File: config.mk
export PLATFORM = asap7
export DESIGN_NAME = seq_alu
export DESIGN_NICKNAME = d
export VERILOG_FILES = /design/src/rtl/alu_pkg.sv /design/src/rtl/seq_alu_iter.sv /design/src/rtl/seq_alu.sv
export SDC_FILE = /design/constraint.sdc
export NUM_CORES = 1
export LEC_CHECK = 0
export BUFFER_PORTS_ARGS = -buffer_cell BUFx4_ASAP7_75t_R
export CAP_MARGIN = 20
export CORE_MARGIN = 1
export CORE_UTILIZATION = 56
export CORNER = BC
export CTS_CLUSTER_SIZE = 40
export DETAILED_ROUTE_END_ITERATION = 10
export GPL_ROUTABILITY_DRIVEN = 0
export PLACE_DENSITY = 0.78
export SLEW_MARGIN = 40
export SYNTH_ARGS = -nofsm -noshare
export SYNTH_HDL_FRONTEND = slang
export SYNTH_HIERARCHICAL = 1
export SYNTH_MINIMUM_KEEP_SIZE = 0
export SYNTH_SLANG_ARGS = --single-unit
File: constraint.sdc
# times in ps, capacitances in fF
create_clock -name clk -period 320 [get_ports clk]
set_input_delay 32 -clock clk [delete_from_list [all_inputs] [get_ports clk]]
set_output_delay 32 -clock clk [all_outputs]
set_load 1 [all_outputs]
File: src/rtl/alu_pkg.sv
// Shared encodings for the sequential ALU: operation select and controller states.
package alu_pkg;

  typedef enum logic [1:0] {
    OP_ADD = 2'b00,
    OP_SUB = 2'b01,
    OP_MUL = 2'b10,
    OP_DIV = 2'b11
  } op_e;

  typedef enum logic [1:0] {
    S_IDLE = 2'b00,
    S_BUSY = 2'b01,
    S_DONE = 2'b10
  } state_e;

endpackage

File: src/rtl/seq_alu_iter.sv
// Iterative datapath: one shift-add multiply step or one restoring-divide step per enable.
module seq_alu_iter #(
  parameter int WIDTH = 8
) (
  input  logic             clk,
  input  logic             rst_n,
  input  logic             load,
  input  logic             step,
  input  logic             is_div,
  input  logic [WIDTH-1:0] a,
  input  logic [WIDTH-1:0] b,
  output logic [WIDTH-1:0] hi_nxt,
  output logic [WIDTH-1:0] lo_nxt
);

  // hi holds partial product / remainder; lo holds multiplier / dividend-then-quotient.
  logic [WIDTH-1:0] hi_q, lo_q, opnd_q;
  logic             div_q;

  logic [WIDTH:0]   add_s;
  logic [WIDTH:0]   shifted;
  logic [WIDTH:0]   trial;
  logic [WIDTH-1:0] mul_hi, mul_lo, div_hi, div_lo;

  always_comb begin
    add_s   = {1'b0, hi_q} + (lo_q[0] ? {1'b0, opnd_q} : '0);
    mul_hi  = add_s[WIDTH:1];
    mul_lo  = {add_s[0], lo_q[WIDTH-1:1]};

    // Remainder stays below the divisor, so a non-negative trial always fits WIDTH bits.
    shifted = {hi_q, lo_q[WIDTH-1]};
    trial   = shifted - {1'b0, opnd_q};
    if (!trial[WIDTH]) begin
      div_hi = trial[WIDTH-1:0];
      div_lo = {lo_q[WIDTH-2:0], 1'b1};
    end else begin
      div_hi = shifted[WIDTH-1:0];
      div_lo = {lo_q[WIDTH-2:0], 1'b0};
    end

    hi_nxt = div_q ? div_hi : mul_hi;
    lo_nxt = div_q ? div_lo : mul_lo;
  end

  always_ff @(posedge clk or negedge rst_n) begin
    if (!rst_n) begin
      hi_q   <= '0;
      lo_q   <= '0;
      opnd_q <= '0;
      div_q  <= 1'b0;
    end else if (load) begin
      hi_q   <= '0;
      lo_q   <= is_div ? a : b;
      opnd_q <= is_div ? b : a;
      div_q  <= is_div;
    end else if (step) begin
      hi_q   <= hi_nxt;
      lo_q   <= lo_nxt;
    end
  end

endmodule

File: src/rtl/seq_alu.sv
// Multi-cycle ALU (add/sub/mul/div) with valid/ready on both operand intake and result delivery.
module seq_alu
  import alu_pkg::*;
#(
  parameter int WIDTH = 8,
  parameter int CNT_W = $clog2(WIDTH + 1)
) (
  input  logic               clk,
  input  logic               rst_n,
  input  logic               in_valid,
  output logic               in_ready,
  input  logic [WIDTH-1:0]   A,
  input  logic [WIDTH-1:0]   B,
  input  logic [1:0]         ctrl,
  output logic               out_valid,
  input  logic               out_ready,
  output logic [2*WIDTH-1:0] y,
  output logic               c
);

  state_e             state_q, state_d;
  logic [CNT_W-1:0]   cnt_q, cnt_d;
  logic [2*WIDTH-1:0] y_q, y_d;
  logic               c_q, c_d;

  logic               iter_load, iter_step, iter_div;
  logic [WIDTH-1:0]   hi_nxt, lo_nxt;
  logic [WIDTH:0]     sum, diff;

  assign sum  = {1'b0, A} + {1'b0, B};
  assign diff = {1'b0, A} - {1'b0, B};

  seq_alu_iter #(.WIDTH(WIDTH)) u_iter (
    .clk    (clk),
    .rst_n  (rst_n),
    .load   (iter_load),
    .step   (iter_step),
    .is_div (iter_div),
    .a      (A),
    .b      (B),
    .hi_nxt (hi_nxt),
    .lo_nxt (lo_nxt)
  );

  always_comb begin
    state_d   = state_q;
    cnt_d     = cnt_q;
    y_d       = y_q;
    c_d       = c_q;
    iter_load = 1'b0;
    iter_step = 1'b0;
    iter_div  = (ctrl == OP_DIV);

    case (state_q)
      S_IDLE: begin
        if (in_valid) begin
          case (op_e'(ctrl))
            OP_ADD: begin
              y_d     = {{WIDTH{1'b0}}, sum[WIDTH-1:0]};
              c_d     = sum[WIDTH];
              state_d = S_DONE;
            end
            OP_SUB: begin
              y_d     = {{WIDTH{1'b0}}, diff[WIDTH-1:0]};
              c_d     = diff[WIDTH];
              state_d = S_DONE;
            end
            OP_MUL: begin
              iter_load = 1'b1;
              cnt_d     = CNT_W'(WIDTH);
              state_d   = S_BUSY;
            end
            default: begin
              if (B == '0) begin
                y_d     = {A, {WIDTH{1'b1}}};
                c_d     = 1'b1;
                state_d = S_DONE;
              end else begin
                iter_load = 1'b1;
                cnt_d     = CNT_W'(WIDTH);
                state_d   = S_BUSY;
              end
            end
          endcase
        end
      end
      S_BUSY: begin
        iter_step = 1'b1;
        cnt_d     = cnt_q - 1'b1;
        // Capture the final iteration's result as it is computed.
        if (cnt_q == CNT_W'(1)) begin
          y_d     = {hi_nxt, lo_nxt};
          c_d     = 1'b0;
          state_d = S_DONE;
        end
      end
      S_DONE: begin
        if (out_ready) state_d = S_IDLE;
      end
      default: state_d = S_IDLE;
    endcase
  end

  always_ff @(posedge clk or negedge rst_n) begin
    if (!rst_n) begin
      state_q <= S_IDLE;
      cnt_q   <= '0;
      y_q     <= '0;
      c_q     <= 1'b0;
    end else begin
      state_q <= state_d;
      cnt_q   <= cnt_d;
      y_q     <= y_d;
      c_q     <= c_d;
    end
  end

  assign in_ready  = (state_q == S_IDLE);
  assign out_valid = (state_q == S_DONE);
  assign y         = y_q;
  assign c         = c_q;

endmodule
File: asap7_excerpts/config.mk
# Excerpt of asap7/config.mk
# A value set with ?= is a default, which the design's own settings replace.
export DONT_USE_CELLS          = *x1p*_ASAP7* *xp*_ASAP7*
export DONT_USE_CELLS          += SDF* ICG*
export IO_PLACER_H             ?= M4
export IO_PLACER_V             ?= M5
export PLACE_DENSITY ?= 0.60
export MIN_ROUTING_LAYER       ?= M2
export MIN_CLK_ROUTING_LAYER   ?= M4
export MAX_ROUTING_LAYER       ?= M7
File: asap7_excerpts/tech.lef
# Excerpt of asap7/lef/asap7_tech_1x_201209.lef
LAYER M2
  TYPE ROUTING ;
  DIRECTION HORIZONTAL ;
  WIDTH 0.018 ;
  PITCH 0.045 0.036 ;
END M2
LAYER M3
  TYPE ROUTING ;
  DIRECTION VERTICAL ;
  PITCH 0.036 ;
  WIDTH 0.018 ;
END M3
LAYER M4
  TYPE ROUTING ;
  DIRECTION HORIZONTAL ;
  PITCH 0.048 ;
  WIDTH 0.024 ;
END M4
LAYER M5
  TYPE ROUTING ;
  DIRECTION VERTICAL ;
  PITCH 0.048 ;
  WIDTH 0.024 ;
END M5
LAYER M6
  TYPE ROUTING ;
  DIRECTION HORIZONTAL ;
  PITCH 0.064 ;
  WIDTH 0.032 ;
END M6
LAYER M7
  TYPE ROUTING ;
  DIRECTION VERTICAL ;
  PITCH 0.064 ;
  WIDTH 0.032 ;
  TYPE ROUTING ;
  DIRECTION VERTICAL ;
END M7
# Excerpt of asap7/lef/asap7sc7p5t_28_R_1x_220121a.lef
SITE asap7sc7p5t
  CLASS CORE ;
  SIZE 0.054 BY 0.270 ;
END asap7sc7p5t
File: asap7_excerpts/setRC.tcl
# Excerpt of asap7/setRC.tcl
# kohm/um and fF/um, for estimates until the routed wires are extracted.
set_layer_rc -layer M2 -resistance 4.62311E-02 -capacitance 1.84542E-01
set_layer_rc -layer M3 -resistance 3.63251E-02 -capacitance 1.53955E-01
set_layer_rc -layer M4 -resistance 2.03083E-02 -capacitance 1.89434E-01
set_layer_rc -layer M5 -resistance 1.93005E-02 -capacitance 1.71593E-01
set_layer_rc -layer M6 -resistance 1.18619E-02 -capacitance 1.76146E-01
set_layer_rc -layer M7 -resistance 1.25311E-02 -capacitance 1.47030E-01
set_wire_rc -signal -resistance 3.23151E-02 -capacitance 1.73323E-01
set_wire_rc -clock -resistance 5.13971E-02 -capacitance 1.44549E-01
File: asap7_excerpts/cells.lib
/* Parts of the Liberty data used for synthesis and timing (excerpt, values as in the source).
   Cells: for some kinds of gate, the type with the most instances after synthesis of run 1. Some
   cells of the worst setup path after layout of run 1 are included. Some of that path's arcs have
   their delay table, with only the index points near the path's slews and loads. Where several
   tables fit an arc's edges, the slowest sets its delay; tables that set no delay on this path are
   left out. Units and nominal conditions, the same in each file, are given once. Everything else is
   left out. */
/* asap7/lib/NLDM/asap7sc7p5t_AO_RVT_FF_nldm_211120.lib.gz */
library (asap7sc7p5t_AO_RVT_FF_nldm_211120) {
  delay_model : table_lookup;
  capacitive_load_unit (1,ff);
  leakage_power_unit : "1pW";
  time_unit : "1ps";
  voltage_unit : "1V";
  nom_temperature : 0;
  nom_voltage : 0.77;
  operating_conditions (PVT_0P77V_0C) {
    process : 1;
    temperature : 0;
    voltage : 0.77;
  }
  lu_table_template (delay_template_7x7_x1) {
    variable_1 : input_net_transition;
    variable_2 : total_output_net_capacitance;
  }
  cell (AO21x1_ASAP7_75t_R) {
    area : 0.08748;
    leakage_power () {
      value : 82.0151;
    }
    pin (Y) {
      direction : output;
      function : "(A1 * A2) + (B)";
      max_capacitance : 46.08;
      timing () {
        related_pin : "A1";
        timing_sense : positive_unate;
        timing_type : combinational;
        cell_fall (delay_template_7x7_x1) {
          index_1 ("5, 10");
          index_2 ("0.72, 1.44");
          values ( \
            "14.2571, 16.4411", \
            "15.7496, 17.9323" \
          );
        }
      }
    }
    pin (A1) {
      direction : input;
      capacitance : 0.620008;
    }
    pin (A2) {
      direction : input;
      capacitance : 0.634173;
    }
    pin (B) {
      direction : input;
      capacitance : 0.634463;
    }
  }
}
/* asap7/lib/NLDM/asap7sc7p5t_INVBUF_RVT_FF_nldm_220122.lib.gz */
library (asap7sc7p5t_INVBUF_RVT_FF_nldm_211120) {
  lu_table_template (delay_template_7x7_x1) {
    variable_1 : input_net_transition;
    variable_2 : total_output_net_capacitance;
  }
  cell (INVx1_ASAP7_75t_R) {
    area : 0.04374;
    leakage_power () {
      value : 32.6162;
    }
    pin (Y) {
      direction : output;
      function : "!A";
      max_capacitance : 46.08;
      timing () {
        related_pin : "A";
        timing_sense : negative_unate;
        timing_type : combinational;
        cell_rise (delay_template_7x7_x1) {
          index_1 ("5, 10, 20, 40");
          index_2 ("1.44, 2.88, 5.76");
          values ( \
            "7.10554, 10.9386, 18.4988", \
            "8.77241, 12.5882, 20.1878", \
            "11.5546, 16.0743, 23.6779", \
            "15.3862, 21.4407, 30.6086" \
          );
        }
      }
    }
    pin (A) {
      direction : input;
      capacitance : 0.683716;
    }
  }
}
/* asap7/lib/NLDM/asap7sc7p5t_OA_RVT_FF_nldm_211120.lib.gz */
library (asap7sc7p5t_OA_RVT_FF_nldm_211120) {
  lu_table_template (delay_template_7x7_x1) {
    variable_1 : input_net_transition;
    variable_2 : total_output_net_capacitance;
  }
  cell (OA21x2_ASAP7_75t_R) {
    area : 0.10206;
    pin (Y) {
      direction : output;
      function : "(A1 * B) + (A2 * B)";
      max_capacitance : 92.16;
      timing () {
        related_pin : "B";
        timing_sense : positive_unate;
        timing_type : combinational;
        when : "(A1 * A2)";
        cell_fall (delay_template_7x7_x1) {
          index_1 ("5, 10");
          index_2 ("1.44, 2.88, 5.76");
          values ( \
            "12.4677, 14.5516, 18.2006", \
            "14.1352, 16.1933, 19.8461" \
          );
        }
      }
    }
    pin (A1) {
      direction : input;
      capacitance : 0.618357;
    }
    pin (A2) {
      direction : input;
      capacitance : 0.64849;
    }
    pin (B) {
      direction : input;
      capacitance : 0.636321;
    }
  }
}
/* asap7/lib/NLDM/asap7sc7p5t_SIMPLE_RVT_FF_nldm_211120.lib.gz */
library (asap7sc7p5t_SIMPLE_RVT_FF_nldm_250407) {
  lu_table_template (delay_template_7x7) {
    variable_1 : input_net_transition;
    variable_2 : total_output_net_capacitance;
  }
  cell (AND2x2_ASAP7_75t_R) {
    area : 0.08748;
    pin (Y) {
      direction : output;
      function : "(A * B)";
      max_capacitance : 92.16;
      timing () {
        related_pin : "A";
        timing_sense : positive_unate;
        timing_type : combinational;
        cell_rise (delay_template_7x7) {
          index_1 ("10, 20, 40");
          index_2 ("1.44, 2.88");
          values ( \
            "15.6383, 18.1461", \
            "17.3846, 19.9057", \
            "19.8962, 22.4671" \
          );
        }
      }
    }
    pin (A) {
      direction : input;
      capacitance : 0.565527;
    }
    pin (B) {
      direction : input;
      capacitance : 0.577011;
    }
  }
  cell (FAx1_ASAP7_75t_R) {
    area : 0.20412;
    pin (CON) {
      direction : output;
      function : "(!A * !B) + (!A * !CI) + (!B * !CI)";
      max_capacitance : 46.08;
      timing () {
        related_pin : "A";
        timing_sense : negative_unate;
        timing_type : combinational;
        when : "(!B * CI)";
        cell_fall (delay_template_7x7) {
          index_1 ("5, 10, 20, 40");
          index_2 ("1.44, 2.88, 5.76");
          values ( \
            "14.2678, 20.1642, 31.8846", \
            "15.3753, 21.2833, 33.0175", \
            "17.4043, 23.3177, 35.0709", \
            "20.5431, 27.0434, 39.0475" \
          );
        }
      }
    }
    pin (SN) {
      direction : output;
      function : "(A * B * !CI) + (A * !B * CI) + (!A * B * CI) + (!A * !B * !CI)";
      max_capacitance : 46.08;
    }
    pin (A) {
      direction : input;
      capacitance : 2.04328;
    }
    pin (B) {
      direction : input;
      capacitance : 2.24198;
    }
    pin (CI) {
      direction : input;
      capacitance : 1.65129;
    }
  }
  cell (OR3x1_ASAP7_75t_R) {
    area : 0.08748;
    pin (Y) {
      direction : output;
      function : "(A) + (B) + (C)";
      max_capacitance : 46.08;
      timing () {
        related_pin : "B";
        timing_sense : positive_unate;
        timing_type : combinational;
        cell_fall (delay_template_7x7) {
          index_1 ("5, 10, 20");
          index_2 ("0.72, 1.44");
          values ( \
            "19.2169, 21.7814", \
            "20.2748, 22.8326", \
            "22.4748, 25.0305" \
          );
        }
      }
    }
    pin (A) {
      direction : input;
      capacitance : 0.653695;
    }
    pin (B) {
      direction : input;
      capacitance : 0.613187;
    }
    pin (C) {
      direction : input;
      capacitance : 0.646268;
    }
  }
}
/* asap7/lib/NLDM/asap7sc7p5t_SEQ_RVT_FF_nldm_220123.lib */
library (asap7sc7p5t_SEQ_RVT_FF_nldm_220123) {
  lu_table_template (delay_template_7x7) {
    variable_1 : input_net_transition;
    variable_2 : total_output_net_capacitance;
  }
  cell (DFFASRHQNx1_ASAP7_75t_R) {
    area : 0.37908;
    leakage_power () {
      value : 190.671;
    }
    pin (QN) {
      direction : output;
      function : "IQN";
      max_capacitance : 46.08;
      timing () {
        related_pin : "CLK";
        timing_sense : non_unate;
        timing_type : rising_edge;
        cell_fall (delay_template_7x7) {
          index_1 ("20, 40");
          index_2 ("1.44, 2.88");
          values ( \
            "44.7739, 51.0991", \
            "48.9207, 55.2367" \
          );
        }
      }
    }
    pin (CLK) {
      direction : input;
      capacitance : 0.503152;
    }
    pin (D) {
      direction : input;
      capacitance : 0.623429;
    }
    pin (RESETN) {
      direction : input;
      capacitance : 0.802909;
    }
    pin (SETN) {
      direction : input;
      capacitance : 1.16446;
    }
    ff (IQN,IQNN) {
      clear : "!SETN";
      clocked_on : "CLK";
      next_state : "!D";
      preset : "!RESETN";
    }
  }
}
Word-level counts from Yosys, hierarchy flattened:

Cells that the tools add are included.

* output and inout port bits: 19
* bits in registers: 48
* word-level logic and storage cells: 71

* add/sub/neg operators: 5
* muxes and demuxes: 36
* reduce and logical (&&, ||, !) cells: 9
* equal/unequal tests: 13

Operators with widths (number)
* 8-bit two-way mux: 10
* 16-bit two-way mux: 3
* 16-bit one-hot mux with 3 select lines: 1
* 16-bit one-hot mux with 2 select lines: 1
* 4-bit one-hot mux with 2 select lines: 2
* 8-bit by 8-bit adder with 9-bit output: 1
* 8-bit by 9-bit adder with 9-bit output: 1
* 8-bit by 8-bit subtractor with 9-bit output: 1
* 9-bit by 8-bit subtractor with 9-bit output: 1
* 8-bit logical NOT: 1
* 1-bit two-way mux: 8
* 2-bit two-way mux: 4
* 4-bit two-way mux: 2
* 2-bit != test (second input constant): 4
* 2-bit equality test (second input constant): 3
* 2-bit one-hot mux with 3 select lines: 1
* 5-bit AND reduction: 1
* 2-bit by 1-bit equality test with 1-bit output (second input constant): 2
* 4-bit by 1-bit equality test with 1-bit output (second input constant): 1
* 2-bit logical NOT: 2
* 4-bit by 1-bit != test with 1-bit output (second input constant): 1
* 1-bit one-hot mux with 2 select lines: 2
* 2-bit one-hot mux with 2 select lines: 1
* 4-bit AND reduction: 1
* 7 further kinds: 8

Longest topological paths before layout:

Gate-level depths: netlist of run 1.

* depth in word-level cells: 6
* mapped depth: 14
* mapped depth without buffers: 12

Modules after synthesis:

Netlist of run 1, hierarchy kept.

By module, submodules not included
* seq_alu_iter: area each 44.848 µm², instances 1, cells each 362
* seq_alu: area each 31.857 µm², instances 1, cells each 260

Worst setup path after synthesis of run 1:

Ideal clock, no wire load.

* path type: register to register
* start point: reg u_iter.opnd_q[0]
* end point: reg y_q[8] (netlist: y[8])
* arrival: 305.6 ps
* clock period less this slack: 310.8 ps
* required time: 314.8 ps
* buffers on the path: 2
* cell stages (with the launch flop): 15
* setup slack: 9.2 ps
* cell sequence: DFFASRHQNx1 > BUFx2 > INVx1 > AND2x2 > FAx1 > MAJx2 > OA211x2 > BUFx6f > OR3x2 > AND3x2 > OA211x2 > OR3x1 > AO21x1 > OR2x2 > OA21x2

* longest elaborated chain between the ends: 5
* elaborated cells on any way between the ends: 7

RTL lines
* from (decl): line seq_alu_iter.sv:17 `logic [WIDTH-1:0] hi_q, lo_q, opnd_q;`
* from (signal assigned): line seq_alu_iter.sv:54 `opnd_q <= is_div ? b : a;`
* 8-bit two-way mux / 9-bit by 8-bit subtractor with 9-bit output (equally long branches): line seq_alu_iter.sv:26, seq_alu_iter.sv:32
* 8-bit by 9-bit adder with 9-bit output / 8-bit two-way mux (equally long branches): line seq_alu_iter.sv:26, seq_alu_iter.sv:33
* 8-bit two-way mux (*): line seq_alu_iter.sv:41 `hi_nxt = div_q ? div_hi : mul_hi;`
* net hi_nxt[0]: line seq_alu.sv:27 `logic [WIDTH-1:0] hi_nxt, lo_nxt;`
* 16-bit two-way mux (*): line seq_alu.sv:91 `if (cnt_q == CNT_W'(1)) begin`
* 16-bit one-hot mux with 2 select lines (*): line seq_alu.sv:54 `case (state_q)`
* to (signal assigned): line seq_alu.sv:113 `y_q <= y_d;`
* to (decl): line seq_alu.sv:23 `logic [2*WIDTH-1:0] y_q, y_d;`

The timed path passes the listed nets; every way through them passes the cells marked *. The select of a mux whose other input is x is not followed.
A chain may end at the register's enable or synchronous reset.

Worst setup path in the final report of run 1:

Ends and elaborated chain as after synthesis.

The excerpt's cells in the synthesized netlist of run 1:

Instances and area
* INVx1: number 66, area 2.887 µm²
* AO21x1: number 50, area 4.374 µm²
* DFFASRHQNx1: number 48, area 18.196 µm²
* AND2x2: number 35, area 3.062 µm²
* OA21x2: number 26, area 2.654 µm²
* OR3x1: number 25, area 2.187 µm²
* FAx1: number 4, area 0.816 µm²
* other types (45): number 368, area 42.530 µm²
* total: number 622, area 76.705 µm²

Worst setup path after layout of run 1, arc by arc:

With extracted wires. A load is pins plus wire; the timer also models wire resistance, so a delay can differ from the table's value at that load.

* path type: register to register
* clock arrival at the launching flip-flop: 43.2 ps

Arc by arc
* DFFASRHQNx1: timing arc CLK -> QN, transitions rise -> fall, input wire delay 0.0 ps, input slew 21.3 ps, output load 1.48 fF, arc delay 45.2 ps, output arrival 88.4 ps
* INVx1: timing arc A -> Y, transitions fall -> rise, input wire delay 0.1 ps, input slew 19.3 ps, output load 3.53 fF, arc delay 17.4 ps, output arrival 105.9 ps
* AND2x2: timing arc A -> Y, transitions rise -> rise, input wire delay 0.4 ps, input slew 25.3 ps, output load 2.18 fF, arc delay 19.3 ps, output arrival 125.5 ps
* FAx1: timing arc A -> CON, transitions rise -> fall, input wire delay 0.2 ps, input slew 11.0 ps, output load 2.36 fF, arc delay 19.3 ps, output arrival 145.0 ps
* MAJx2: timing arc C -> Y, transitions fall -> fall, input wire delay 0.1 ps, input slew 34.7 ps, output load 1.42 fF, arc delay 26.1 ps, output arrival 171.3 ps
* OA211x2: timing arc A2 -> Y, transitions fall -> fall, input wire delay 0.1 ps, input slew 9.9 ps, output load 8.61 fF, arc delay 34.3 ps, output arrival 205.7 ps
* OR3x2: timing arc A -> Y, transitions fall -> fall, input wire delay 0.6 ps, input slew 30.1 ps, output load 3.50 fF, arc delay 33.4 ps, output arrival 239.7 ps
* AND3x2: timing arc A -> Y, transitions fall -> fall, input wire delay 0.2 ps, input slew 16.0 ps, output load 4.50 fF, arc delay 19.4 ps, output arrival 259.2 ps
* OA211x2: timing arc A2 -> Y, transitions fall -> fall, input wire delay 0.2 ps, input slew 15.9 ps, output load 1.78 fF, arc delay 26.0 ps, output arrival 285.4 ps
* OR3x1: timing arc B -> Y, transitions fall -> fall, input wire delay 0.1 ps, input slew 13.6 ps, output load 0.83 fF, arc delay 21.4 ps, output arrival 306.9 ps
* AO21x1: timing arc A1 -> Y, transitions fall -> fall, input wire delay 0.1 ps, input slew 9.1 ps, output load 0.63 fF, arc delay 15.2 ps, output arrival 322.3 ps
* OR2x2: timing arc B -> Y, transitions fall -> fall, input wire delay 0.0 ps, input slew 6.7 ps, output load 0.74 fF, arc delay 15.5 ps, output arrival 337.8 ps
* OA21x2: timing arc B -> Y, transitions fall -> fall, input wire delay 0.1 ps, input slew 6.6 ps, output load 0.67 fF, arc delay 11.9 ps, output arrival 349.8 ps

* arrival: 349.8 ps
* required time: 361.7 ps
* setup slack: 11.8 ps

==> out/summary.log, run 1 <==
qor: outcome.status complete, no violations
qor: layout.design.final.nets 719
qor: synth.postSynthAreaPerCell 0.123 um2
qor: layout.final_cell_area 84.3 um2
qor: global_routing.grt_max_degree 49
qor: synth.primary_ff_master_synth DFFASRHQNx1_ASAP7_75t_R
qor: setup_path.criticalPathCategory flip-flop to flip-flop
qor: timing.holdWs 5.94 ps
qor: drt.avgViaCountPerCell 7.83
qor: timing.finalMaxSlewViolations 0
qor: setup_path.ff2ff_setup_slack 12 ps
qor: cts.cts-buffers-inserted 5
qor: timing.timing.slew.headroom 70.8%
qor: hold_path.hold_start out_ready
qor: drt.routed_wirelength 1.70 mm
qor: placed_design.io_buffer_count 40
qor: global_routing.number_of_global_route_vias_before_repair 5,446
qor: drt.drt.antenna.violating_nets 0
qor: setup_path.worst-path-max-fanout 8
qor: timing.hold_viol 0
qor: pwr.power_density 26,300 nW/um2
qor: hold_path.holdPathStages 3
qor: synth.synthesis_stage_register_bit_count 48
qor: synth.synth-warning-count 33
qor: global_routing.global_route.usage.m2 27.0%
qor: setup_path.r2r_cells 12
qor: drt.drt_first_pass_iters 4
qor: global_routing.global_route.usage.m3 21.7%
qor: layout.final_core_util 62.2%
qor: layout.layout_cell_share_with_drive_strength_beyond_1 37.8%
qor: cts.worst_skew_pair.late_latency 45 ps
qor: flow_run.max_cap_viol_count 0
qor: drt.wire_per_inst 2.18 um
qor: cts.cts_resized 0
qor: timing.max_slew.worst_pin.slew 93.4 ps
qor: floorplanning.placement_rows 43
qor: floorplanning.ioPinCount 41
qor: placed_design.place.detailed.hpwl 1.33 mm
qor: cts.clock_tree_from_tritoncts done
qor: synth.synthArstFlopShare 100%
qor: timing.grt_setup_unrepaired no
qor: floorplanning.die_height 13.7 um
qor: timing.fin_tns_setup 0 ps
qor: timing.upper_clock_frequency_limit 3.24 GHz
qor: setup_path.launching_element_type_of_the_critical_path flip-flop
qor: synth.post_synth_main_area_contributors DFFASRHQNx1_ASAP7_75t_R (24%), AO21x1_ASAP7_75t_R (5.7%), NAND2x1_ASAP7_75t_R (4.8%), OA211x2_ASAP7_75t_R (4.1%), AND2x2_ASAP7_75t_R (4.0%)
qor: cts.cts.repair_timing.setup_buffer_count 0
qor: hold_path.worstHoldPathType input pin to flip-flop
qor: cts.clock_sinks 48
qor: floorplanning.die_x 13.7 um
qor: setup_path.worstPathRequired 362 ps
qor: layout.num_antenna_cells 0
qor: global_routing.grt.total_usage 10.8%
qor: cts.postCtsHoldBufs 0
qor: synth.part_of_the_yosys_area_used_for_sequential_elements 23.7%
qor: global_routing.grt_util_m4 2.06%
qor: drt.vias 6,111
qor: global_routing.grt-busiest-layer M2
qor: global_routing.grt_first_pass_wirelength 2.69 mm
qor: placed_design.detailed_place.area 83.2 um2
qor: global_routing.gr-total-overflow 0
qor: hold_path.hold_end state_q[1]
qor: floorplanning.floorplan.core_area 135 um2
qor: synth.synth_top_cell_by_area DFFASRHQNx1_ASAP7_75t_R
qor: timing.timing.final.crit_share 96.3%
qor: layout.synthToLayoutAreaGrowth 9.88%
qor: synth.synth_area 76.7 um2
qor: timing.finalSetupViolations 0
qor: synth.synth_instances 622
qor: cts.cts_htree_levels 2
qor: floorplanning.start_util 56.6%
qor: synth.synthDominantCellAreaShare 23.7%
qor: synth.netlist-cell-type-count 52
qor: setup_path.r2r_end y[8]
qor: pwr.leakage 48.9 nW
qor: cts.clock_slew_at_the_register_clock_pins_of_the_worst_setup_and_hold_paths 22 ps
qor: cts.cts_root_buffer BUFx4_ASAP7_75t_R
qor: timing.final_period_minus_worst_setup_slack 308 ps
qor: drt.first_iter_violations 141
qor: drt.remaining_drc_errors 0
qor: floorplanning.fp.dieArea 188 um2
qor: cts.clock_path_buffers 2
qor: setup_path.cp-end-kind flip-flop
qor: setup_path.regToRegStartpoint u_iter/opnd_q[0]
qor: timing.clock_skew 3.86 ps
qor: pwr.peak_ir_drop_on_the_vdd_network 0.00838 V
qor: setup_path.arrival 350 ps
-- per-stage QoR --
stage / setup WS (ps) / power [W] / std cells
final: 11.8 / 0.00221 / 780
after global routing: 3.32 / 0.00229 / 780
after CTS: 14.3 / 0.00221 / 779
after detailed placement: 17.0 / 0.00208 / 771
after global placement: 20.3 / 0.00206 / 771
after floorplan: 9.21 / 0.00185 / 668
-- power breakdown --
group	total [W]	internal [W]	switching, W
clock	0.000128	0.0000444	0.0000833
combinational	0.00159	0.000806	0.000789
sequential	0.000492	0.000385	0.000108
-- worst max-delay path by stage --
stage / start / endpoint / slack [ps]
after floorplan: u_iter/opnd_q[0] / y[8] / 9
after global placement: u_iter/opnd_q[0] / y[8] / 20
after detailed placement: u_iter/opnd_q[0] / y[8] / 17
after CTS: u_iter/opnd_q[0] / y[8] / 14
after global routing: u_iter/opnd_q[0] / y[8] / 3
final: u_iter/opnd_q[0] / y[8] / 12
-- logic make-up after synthesis --
| logic type | Yosys count | share of synthesized area [%] |
|---|---|---|
| XOR/XNOR | 27 | 5.68 |
| flip-flops | 48 | 23.7 |
| buffers and inverters | 122 | 10.1 |
| AO/OA/AOI/OAI | 207 | 33.4 |
| adder cells (fa/ha/maj) | 14 | 2.78 |
| AND/OR/NAND/NOR | 202 | 24.2 |
| other | 2 | 0.114 |
-- flip-flops by register name, summed over array words and instances (netlist names) --
name and count:
c 1, cnt_q 4, state_q 2, u_iter/div_q 1, u_iter/hi_q 8, u_iter/lo_q 8, u_iter/opnd_q 8, y 16
-- cells in the mapped netlist, drive strengths merged, types with 18 or more instances --
library cell / count
INV: 74
AND2: 36
BUF: 48
OR2: 28
NAND2: 42
OR3: 27
OA21: 26
OA211: 27
AND3: 25
NOR2: 18
DFFASRHQN: 48
AO21: 52
-- layer usage --
| metal | vias to the layer above | routed length (um) |
|---|---|---|
| M6 | 0 | 0 |
| M2 | 3338 | 632 |
| M5 | 0 | 30 |
| M7 | - | 0 |
| M3 | 461 | 847 |
| M4 | 39 | 187 |
| M1 | 2273 | - |
-- layout by cell type (no fill, tap or decap), types with 6 or more instances in the layout --
cell	n
AO32x1_ASAP7_75t_R	8
XOR2x2_ASAP7_75t_R	14
OA211x2_ASAP7_75t_R	27
OR4x1_ASAP7_75t_R	6
AO21x1_ASAP7_75t_R	50
BUFx3_ASAP7_75t_R	24
BUFx4_ASAP7_75t_R	45
MAJx2_ASAP7_75t_R	10
INVx1_ASAP7_75t_R	66
AO31x2_ASAP7_75t_R	6
DFFASRHQNx1_ASAP7_75t_R	48
OA21x2_ASAP7_75t_R	26
AO221x1_ASAP7_75t_R	11
AND2x2_ASAP7_75t_R	35
AND3x1_ASAP7_75t_R	24
NAND2x1_ASAP7_75t_R	42
OAI21x1_ASAP7_75t_R	13
OR3x1_ASAP7_75t_R	25
AOI211x1_ASAP7_75t_R	6
XNOR2x2_ASAP7_75t_R	11
AO22x1_ASAP7_75t_R	16
TIEHIx1_ASAP7_75t_R	48
OR2x2_ASAP7_75t_R	26
NOR2x1_ASAP7_75t_R	18
AOI21x1_ASAP7_75t_R	16
AND4x1_ASAP7_75t_R	9
-- critical path, stage by stage (launching register included) --
cell                     delay, ps
DFFASRHQNx1_ASAP7_75t_R         45
INVx1_ASAP7_75t_R               17
AND2x2_ASAP7_75t_R              19
FAx1_ASAP7_75t_R                19
MAJx2_ASAP7_75t_R               26
OA211x2_ASAP7_75t_R             34
OR3x2_ASAP7_75t_R               33
AND3x2_ASAP7_75t_R              19
OA211x2_ASAP7_75t_R             26
OR3x1_ASAP7_75t_R               21
AO21x1_ASAP7_75t_R              15
OR2x2_ASAP7_75t_R               16
OA21x2_ASAP7_75t_R              12
-- final cells by class --
type                    count  area (um2)
flip-flops and latches     48        18.2
multi-input cells         450        50.7
tie cells                  48        2.10
well taps                  86        2.51
fillers                   727        51.1
clock inverters             3       0.467
clock buffers               5       0.510
inverters                  74        3.43
repair buffers             66        6.40
No activity file was read; power rests on OpenSTA's default activity.
==> run 2: changes to the inputs <==
--- a/config.mk
+++ b/config.mk
@@ -7,13 +7,13 @@
 export LEC_CHECK = 0
 export BUFFER_PORTS_ARGS = -buffer_cell BUFx4_ASAP7_75t_R
 export CAP_MARGIN = 20
+export CORE_ASPECT_RATIO = 1.4
 export CORE_MARGIN = 1
-export CORE_UTILIZATION = 56
+export CORE_UTILIZATION = 60
 export CORNER = BC
-export CTS_CLUSTER_SIZE = 40
 export DETAILED_ROUTE_END_ITERATION = 10
 export GPL_ROUTABILITY_DRIVEN = 0
-export PLACE_DENSITY = 0.78
+export PLACE_DENSITY = 0.79
 export SLEW_MARGIN = 40
 export SYNTH_ARGS = -nofsm -noshare
 export SYNTH_HDL_FRONTEND = slang
==> constraint.sdc (replaced) <==
# times in ps, capacitances in fF
create_clock -name clk -period 325 [get_ports clk]
set_input_delay 32.5 -clock clk [delete_from_list [all_inputs] [get_ports clk]]
set_output_delay 32.5 -clock clk [all_outputs]
set_load 1 [all_outputs]
==> out/summary.log, run 2 (same netlist as run 1, synthesis figures left out) <==
qor: outcome.status complete, no violations
qor: timing.fin_tns_setup 0 ps [unchanged]
qor: pwr.power 0.00219 W [-1.3%]
qor: cts.cts-buffers-inserted 5 [unchanged]
qor: flow_run.max_cap_viol_count 0 [unchanged]
qor: timing.max_slew.worst_pin.slew 149 ps [+55.7 ps]
qor: pwr.power.sequential.fraction 22.3% [about the same]
qor: timing.holdWs 6.88 ps [+0.941 ps]
qor: timing.upper_clock_frequency_limit 3.24 GHz [-0.10%]
qor: drt.routed_wirelength 1.80 mm [+6.2%]
qor: timing.finalMaxSlewViolations 0 [unchanged]
qor: cts.cts_root_buffer BUFx4_ASAP7_75t_R
qor: placed_design.place.detailed.hpwl 1.40 mm [+5.1%]
qor: placed_design.io_buffer_count 40 [unchanged]
qor: pwr.power_density 25,900 nW/um2 [-1.3%]
qor: floorplanning.placement_rows 49 [+14%]
qor: drt.wire_per_inst 2.29 um [+5.1%]
qor: pwr.share_comb_of_total_power 71.9% [about the same]
qor: floorplanning.floorplan.core_area 126 um2 [-7.1%]
qor: drt.drt_first_pass_iters 4 [unchanged]
qor: timing.timing.final.crit_share 94.9% [-1.4 points]
qor: setup_path.worstPathRequired 367 ps [+6 ps]
qor: cts.cts.repair_timing.setup_buffer_count 0 [unchanged]
qor: hold_path.holdPathStages 3 [unchanged]
qor: pwr.power_switching 0.000977 W [-0.34%]
qor: global_routing.grt_max_degree 49 [unchanged]
qor: floorplanning.start_util 61.0% [+4.4 points]
qor: layout.design.final.nets 715 [-0.56%]
qor: setup_path.r2r_cells 12 [unchanged]
qor: setup_path.worst-path-max-fanout 8 [unchanged]
qor: cts.worst_skew_pair.late_latency 45 ps [about the same]
qor: layout.num_antenna_cells 0 [unchanged]
qor: pwr.peak_ir_drop_on_the_vdd_network 0.00696 V [-17%]
qor: drt.first_iter_violations 202 [+43%]
qor: global_routing.grt_first_pass_wirelength 2.82 mm [+4.9%]
qor: layout.largest_reg_flops 16 [unchanged]
qor: drt.remaining_drc_errors 0 [unchanged]
qor: timing.final_period_minus_worst_setup_slack 308 ps [+0.309 ps]
qor: cts.postCtsHoldBufs 0 [unchanged]
qor: cts.cts_htree_levels 2 [unchanged]
qor: global_routing.gr-total-overflow 0 [unchanged]
qor: global_routing.grt.total_usage 12.4% [+1.6 points]
qor: hold_path.worstHoldPathType input pin to flip-flop
qor: cts.clock_path_buffers 2 [unchanged]
qor: floorplanning.die_height 15.4 um [+12%]
qor: cts.cts_resized 0 [unchanged]
qor: setup_path.criticalPathCategory flip-flop to flip-flop
qor: timing.clock_skew 3.96 ps [+0.108 ps]
qor: layout.layout.filler_cells 692 [-4.8%]
qor: floorplanning.fp.dieArea 178 um2 [-5.4%]
qor: global_routing.number_of_global_route_vias_before_repair 5,728 [+5.2%]
qor: floorplanning.ioPinCount 41 [unchanged]
qor: pwr.leakage 48.5 nW [-0.86%]
qor: pwr.power.share.switching 44.7% [+0.44 points]
qor: layout.layout_cell_share_with_drive_strength_beyond_1 37.4% [-0.36 points]
qor: timing.timing.slew.headroom 53.4% [-17 points]
qor: timing.hold_viol 0 [unchanged]
qor: setup_path.launching_element_type_of_the_critical_path flip-flop
qor: pwr.power.clock.fraction 5.8% [about the same]
qor: placed_design.detailed_place.area 83.2 um2 [unchanged]
qor: setup_path.arrival 351 ps [about the same]
qor: layout.most-common-layout-cells INVx1_ASAP7_75t_R (66), AO21x1_ASAP7_75t_R (50), DFFASRHQNx1_ASAP7_75t_R (48), TIEHIx1_ASAP7_75t_R (48), BUFx4_ASAP7_75t_R (45)
qor: timing.grt_setup_unrepaired no
qor: cts.clock_sinks 48 [unchanged]
qor: layout.layout_commonest_cell INVx1_ASAP7_75t_R
qor: drt.avgViaCountPerCell 7.66 [-2.3%]
qor: setup_path.cp-end-kind flip-flop
qor: pwr.power.internal 0.00121 W [-2.1%]
qor: drt.drt.antenna.violating_nets 0 [unchanged]
qor: layout.synthToLayoutAreaGrowth 9.88% [unchanged]
qor: drt.vias 6,034 [-1.3%]
qor: cts.clock_tree_from_tritoncts done
qor: layout.final_cell_area 84.3 um2 [unchanged]
qor: timing.finalSetupViolations 0 [unchanged]
qor: cts.clock_slew_at_the_register_clock_pins_of_the_worst_setup_and_hold_paths 24 ps [+2 ps]
qor: floorplanning.die_x 11.6 um [-16%]
run 2: changes by cell type in the layout (fill, tap and decap cells not counted), sizes merged:
cell / previous run / this run
BUF: 71 / 67
run 2: cell type report:
| type | count | area [um2] | share of cell area, % |
|---|---|---|---|
| clock buffers | 5 | 0.510 | 0.605 |
| clock inverters | 3 | 0.467 | 0.554 |
| inverters | 74 | 3.43 | 4.07 |
| multi-input cells | 450 | 50.7 | 60.1 |
| flip-flops and latches | 48 | 18.2 | 21.6 |
| well taps | 98 | 2.86 | 3.39 |
| tie cells | 48 | 2.10 | 2.49 |
| repair buffers | 62 | 6.05 | 7.18 |
run 2: per-stage QoR:
step	cells	util [%]	setup slack (ps)
finish	788	67.0	16.5
global route	788	67.0	10.1
CTS	787	67.0	19.0
detailed placement	779	66.2	21.6
global placement	779	66.2	24.3
floorplan	668	-	14.2
run 2: power by group through the flow:
stage	Combinational, W	Sequential (W)	Clock [W]
finish	0.00157	0.000487	0.000127
floorplan	0.00137	0.000448	0
detailed placement	0.00155	0.000494	0
global placement	0.00154	0.000492	0
global route	0.00162	0.000494	0.000132
CTS	0.00156	0.000486	0.000127
run 2: critical path: stages (launching register included):
cell	delay [ps]
DFFASRHQNx1_ASAP7_75t_R	46
INVx1_ASAP7_75t_R	17
AND2x2_ASAP7_75t_R	19
FAx1_ASAP7_75t_R	19
MAJx2_ASAP7_75t_R	26
OA211x2_ASAP7_75t_R	35
OR3x2_ASAP7_75t_R	34
AND3x2_ASAP7_75t_R	20
OR3x1_ASAP7_75t_R	27
AO31x2_ASAP7_75t_R	17
AO21x1_ASAP7_75t_R	15
OR2x2_ASAP7_75t_R	16
OA21x2_ASAP7_75t_R	12
run 2: routing by layer:
layer  global-route usage [%]  wire length, um
M3                       31.0             1070
M2                       23.7              549
M4                       1.12              126
M6                          0                0
M5                       3.28               59
M7                          0                0
run 2: path summary, 6_finish.rpt:
| path | to | startpoint | slack (ps) |
|---|---|---|---|
| min in group asynchronous | u_iter/opnd_q[2] | rst_n | 8 |
| worst max register to register | y[13] | u_iter/opnd_q[0] | 17 |
| worst min-delay path | state_q[1] | out_ready | 7 |
| worst min register to register | y[4] | y[4] | 41 |
| max in group asynchronous | u_iter/hi_q[2] | rst_n | 276 |
| worst max-delay path | y[13] | u_iter/opnd_q[0] | 17 |
==> run 3: changes to the inputs <==
--- a/config.mk
+++ b/config.mk
@@ -7,16 +7,14 @@
 export LEC_CHECK = 0
 export BUFFER_PORTS_ARGS = -buffer_cell BUFx4_ASAP7_75t_R
 export CAP_MARGIN = 20
-export CORE_ASPECT_RATIO = 1.4
+export CORE_ASPECT_RATIO = 0.5
 export CORE_MARGIN = 1
 export CORE_UTILIZATION = 60
 export CORNER = BC
 export DETAILED_ROUTE_END_ITERATION = 10
 export GPL_ROUTABILITY_DRIVEN = 0
-export PLACE_DENSITY = 0.79
+export PLACE_DENSITY = 0.8
 export SLEW_MARGIN = 40
 export SYNTH_ARGS = -nofsm -noshare
 export SYNTH_HDL_FRONTEND = slang
-export SYNTH_HIERARCHICAL = 1
-export SYNTH_MINIMUM_KEEP_SIZE = 0
 export SYNTH_SLANG_ARGS = --single-unit
==> out/summary.log, run 3 <==
qor: synth.synth_compound_gate_area_share 26.9% [-6.5 points]
qor: timing.upper_clock_frequency_limit 3.35 GHz [+3.3%]
qor: cts.cts_htree_levels 2 [unchanged]
qor: placed_design.place.detailed.hpwl 1.09 mm [-22%]
qor: synth.synthDominantCellAreaShare 27.0% [+3.3 points]
qor: setup_path.worstPathRequired 358 ps [-10 ps]
qor: floorplanning.fp.dieArea 161 um2 [-9.3%]
qor: floorplanning.die_height 9.49 um [-38%]
qor: synth.primary_ff_master_synth DFFASRHQNx1_ASAP7_75t_R
qor: global_routing.gr-total-overflow 0 [unchanged]
qor: setup_path.worst-path-max-fanout 11 [+3]
qor: drt.drt.antenna.violating_nets 0 [unchanged]
qor: setup_path.cp-end-kind flip-flop
qor: placed_design.numPlacedInstances 655 [-16%]
qor: pwr.leakage 43.9 nW [-9.5%]
qor: timing.hold_viol 0 [unchanged]
qor: synth.synthesis_stage_register_bit_count 48 [unchanged]
qor: floorplanning.placement_rows 27 [-45%]
qor: setup_path.timing.critical_path.max_delay_family simple AND/OR/NAND/NOR gates
qor: drt.remaining_drc_errors 0 [unchanged]
qor: pwr.power_density 27,600 nW/um2 [+6.4%]
qor: floorplanning.ioPinCount 41 [unchanged]
qor: timing.max_slew.worst_pin.slew 124 ps [-25.6 ps]
qor: cts.clock_sinks 48 [unchanged]
qor: pwr.peak_ir_drop_on_the_vdd_network 0.00736 V [+5.9%]
qor: drt.highest_metal_layer_with_signal_wires M5
qor: setup_path.r2r_end y[11]
qor: synth.synth_area 67.3 um2 [-12%]
qor: drt.avgViaCountPerCell 7.95 [+3.8%]
qor: flow_run.max_cap_viol_count 0 [unchanged]
qor: drt.m3_wirelength 683 um [-36%]
qor: cts.clock_tree_from_tritoncts done
qor: drt.m4WireLength 244 um [+94%]
qor: synth.part_of_the_yosys_area_used_for_sequential_elements 27.0% [+3.3 points]
qor: layout.num_antenna_cells 0 [unchanged]
qor: placed_design.dp_slack 30.6 ps [+9.07 ps]
qor: setup_path.launching_element_type_of_the_critical_path flip-flop
qor: cts.clock_path_buffers 2 [unchanged]
qor: cts.cts_root_buffer BUFx4_ASAP7_75t_R
qor: synth.synth_top_cell_by_area DFFASRHQNx1_ASAP7_75t_R
qor: synth.postSynthAreaPerCell 0.123 um2 [-0.55%]
qor: timing.final_period_minus_worst_setup_slack 299 ps [-9.89 ps]
qor: floorplanning.start_util 62.0% [+0.97 points]
qor: placed_design.io_buffer_count 40 [unchanged]
qor: drt.routed_wirelength 1.50 mm [-17%]
qor: cts.worst_skew_pair.late_latency 45 ps [about the same]
qor: cts.clock_slew_at_the_register_clock_pins_of_the_worst_setup_and_hold_paths 23 ps [about the same]
qor: timing.finalSetupViolations 0 [unchanged]
qor: layout.design.final.nets 636 [-11%]
qor: setup_path.worst_setup_path_endpoint y[11]
qor: layout.final_core_util 67.3% [+0.25 points]
qor: global_routing.grt_max_degree 49 [unchanged]
qor: setup_path.arrival 331 ps [-19 ps]
qor: setup_path.regToRegStartpoint u_iter.opnd_q[0]
qor: synth.netlist-cell-type-count 43 [-17%]
qor: cts.cts-buffers-inserted 5 [unchanged]
qor: synth.post_synth_main_area_contributors DFFASRHQNx1_ASAP7_75t_R (27%), AO21x1_ASAP7_75t_R (6.6%), OA21x2_ASAP7_75t_R (6.4%), NAND2x1_ASAP7_75t_R (5.1%), AND2x2_ASAP7_75t_R (4.8%)
qor: timing.grt_setup_unrepaired no
qor: cts.cts.repair_timing.setup_buffer_count 0 [unchanged]
qor: global_routing.grt.total_usage 11.7% [-0.66 points]
qor: setup_path.r2r_cells 10 [-2]
qor: cts.cts_resized 0 [unchanged]
qor: setup_path.ff2ff_setup_slack 26 ps [+10 ps]
qor: synth.synth-warning-count 1 [-97%]
qor: drt.vias 5,278 [-13%]
qor: synth.synth.most_common_cell INVx1_ASAP7_75t_R
qor: synth.synthSimpleGateAreaFrac 25.0% [+0.78 points]
qor: timing.fin_tns_setup 0 ps [unchanged]
qor: synth.netlist_top_cells_count INVx1_ASAP7_75t_R (56), AO21x1_ASAP7_75t_R (51), DFFASRHQNx1_ASAP7_75t_R (48), OA21x2_ASAP7_75t_R (42), NAND2x1_ASAP7_75t_R (39)
qor: timing.clock_skew 3.47 ps [-0.495 ps]
qor: setup_path.setup.worst_path.start u_iter.opnd_q[0]
qor: synth.synthArstFlopShare 100% [unchanged]
qor: setup_path.worst_path_bufs_invs 1 [unchanged]
qor: timing.final.setup.worst_slack 26.4 ps [+9.89 ps]
qor: synth.yosys.area_share.adder 4.83% [+2.1 points]
qor: layout.layout_commonest_cell INVx1_ASAP7_75t_R
qor: outcome.status complete, no violations
qor: synth.synthXorXnorAreaFrac 6.73% [+1.1 points]
qor: placed_design.detailed_place.area 72.1 um2 [-13%]
qor: layout.final_cell_area 73.1 um2 [-13%]
qor: layout.largest_reg_flops 16 [unchanged]
qor: cts.postCtsHoldBufs 1 [+1]
qor: hold_path.worstHoldPathType input pin to flip-flop
qor: layout.synthToLayoutAreaGrowth 8.58%
qor: global_routing.grt_first_pass_wirelength 2.37 mm [-16%]
qor: synth.synth_instances 549 [-12%]
qor: setup_path.criticalPathCategory flip-flop to flip-flop
qor: drt.first_iter_violations 154 [-24%]
qor: layout.post_layout_nonfiller_instances 664 [-16%]
qor: floorplanning.floorplan.core_area 109 um2 [-14%]
qor: timing.finalMaxSlewViolations 0 [unchanged]
qor: floorplanning.die_x 17.0 um [+47%]
qor: layout.layout_cell_share_with_drive_strength_beyond_1 38.2% [+0.81 points]
qor: synth.synth_comb_area_leader compound AO/OA/AOI/OAI gates
qor: timing.timing.slew.headroom 61.4% [+8.0 points]
qor: layout.most-common-layout-cells INVx1_ASAP7_75t_R (56), AO21x1_ASAP7_75t_R (51), DFFASRHQNx1_ASAP7_75t_R (48), TIEHIx1_ASAP7_75t_R (48), BUFx4_ASAP7_75t_R (45)
qor: setup_path.worst_path_max_delay_cell DFFASRHQNx1_ASAP7_75t_R
qor: setup_path.cp_slowest_stage_delay 51 ps [+5 ps]
qor: drt.drt_first_pass_iters 4 [unchanged]
qor: setup_path.path_depth 10 [-2]
qor: drt.wire_per_inst 2.26 um [-1.3%]
qor: setup_path.crit_path_cell_trace INVx1 > AND2x2 > FAx1 > MAJx2 > OA211x2 > OA31x2 > XNOR2x1 > OR3x4 > AND3x1 > AO221x1
qor: global_routing.number_of_global_route_vias_before_repair 4,627 [-19%]
qor: timing.timing.final.crit_share 91.9% [-3.0 points]
qor: drt.m2_length 538 um [-2.0%]
==> run 3: changes by cell type after synthesis, moves of 5 or more <==
cell                 before  now
OA211x2_ASAP7_75t_R      27   17
AO22x1_ASAP7_75t_R       16    7
AOI21x1_ASAP7_75t_R      16    2
AND3x1_ASAP7_75t_R       24   37
NOR2x1_ASAP7_75t_R       18   13
OR2x2_ASAP7_75t_R        26   19
MAJx2_ASAP7_75t_R        10   17
BUFx3_ASAP7_75t_R        10    3
OAI21x1_ASAP7_75t_R      13    8
INVx1_ASAP7_75t_R        66   56
OA21x2_ASAP7_75t_R       26   42
==> run 3: cells by family after synthesis <==
group / Yosys count
AND/OR/NAND/NOR: 187
other: 1
AO/OA/AOI/OAI: 161
flip-flops: 48
XOR/XNOR: 28
adder cells (fa/ha/maj): 22
buffers and inverters: 102
==> run 3: how the worst min path moves through the flow <==
stage	from	end	slack [ps]	depth (start not counted)
floorplan	rst_n	c	16	0
global placement	y[7]	y[7]	38	1
detailed placement	y[7]	y[7]	38	1
CTS	out_ready	state_q[1]	6	3
global route	out_ready	state_q[1]	5	3
finish	out_ready	state_q[1]	6	3
==> run 3: worst register-to-register path, stage by stage (launching register included) <==
cell and delay (ps):
DFFASRHQNx1_ASAP7_75t_R 51, INVx1_ASAP7_75t_R 16, AND2x2_ASAP7_75t_R 20, FAx1_ASAP7_75t_R 24, MAJx2_ASAP7_75t_R 24, OA211x2_ASAP7_75t_R 21, OA31x2_ASAP7_75t_R 26, XNOR2x1_ASAP7_75t_R 35
OR3x4_ASAP7_75t_R 30, AND3x1_ASAP7_75t_R 20, AO221x1_ASAP7_75t_R 20
==> run 3: metrics by stage <==
stage | hold WS (ps) | total power, W
after floorplan | 15.6 | 0.00173
after detailed placement | 38.3 | 0.00189
final | 6.01 | 0.00202
after global routing | 5.22 | 0.00208
after global placement | 38.3 | 0.00188
after CTS | 5.90 | 0.00201
==> run 3: per-layer routing <==
| metal | vias up | GRT usage [%] |
|---|---|---|
| M1 | 1945 | - |
| M2 | 2865 | 29.2 |
| M5 | 0 | 2.33 |
| M3 | 428 | 22.1 |
| M4 | 40 | 3.43 |
| M7 | - | 0 |
| M6 | 0 | 0 |
==> run 3: power breakdown <==
group	switching (W)	internal [W]
registers	0.000126	0.000370
clock network	0.0000831	0.0000437
logic	0.000651	0.000743
total	0.000860	0.00116
==> run 3: final cells by class <==
| class | instances | area (um2) |
|---|---|---|
| clock buffers | 5 | 0.510 |
| clock inverters | 3 | 0.467 |
| fillers | 624 | 35.5 |
| inverters | 60 | 2.68 |
| multi-input cells | 398 | 42.7 |
| flip-flops and latches | 48 | 18.2 |
| well taps | 54 | 1.57 |
| tie cells | 48 | 2.10 |
| repair buffers | 48 | 4.83 |
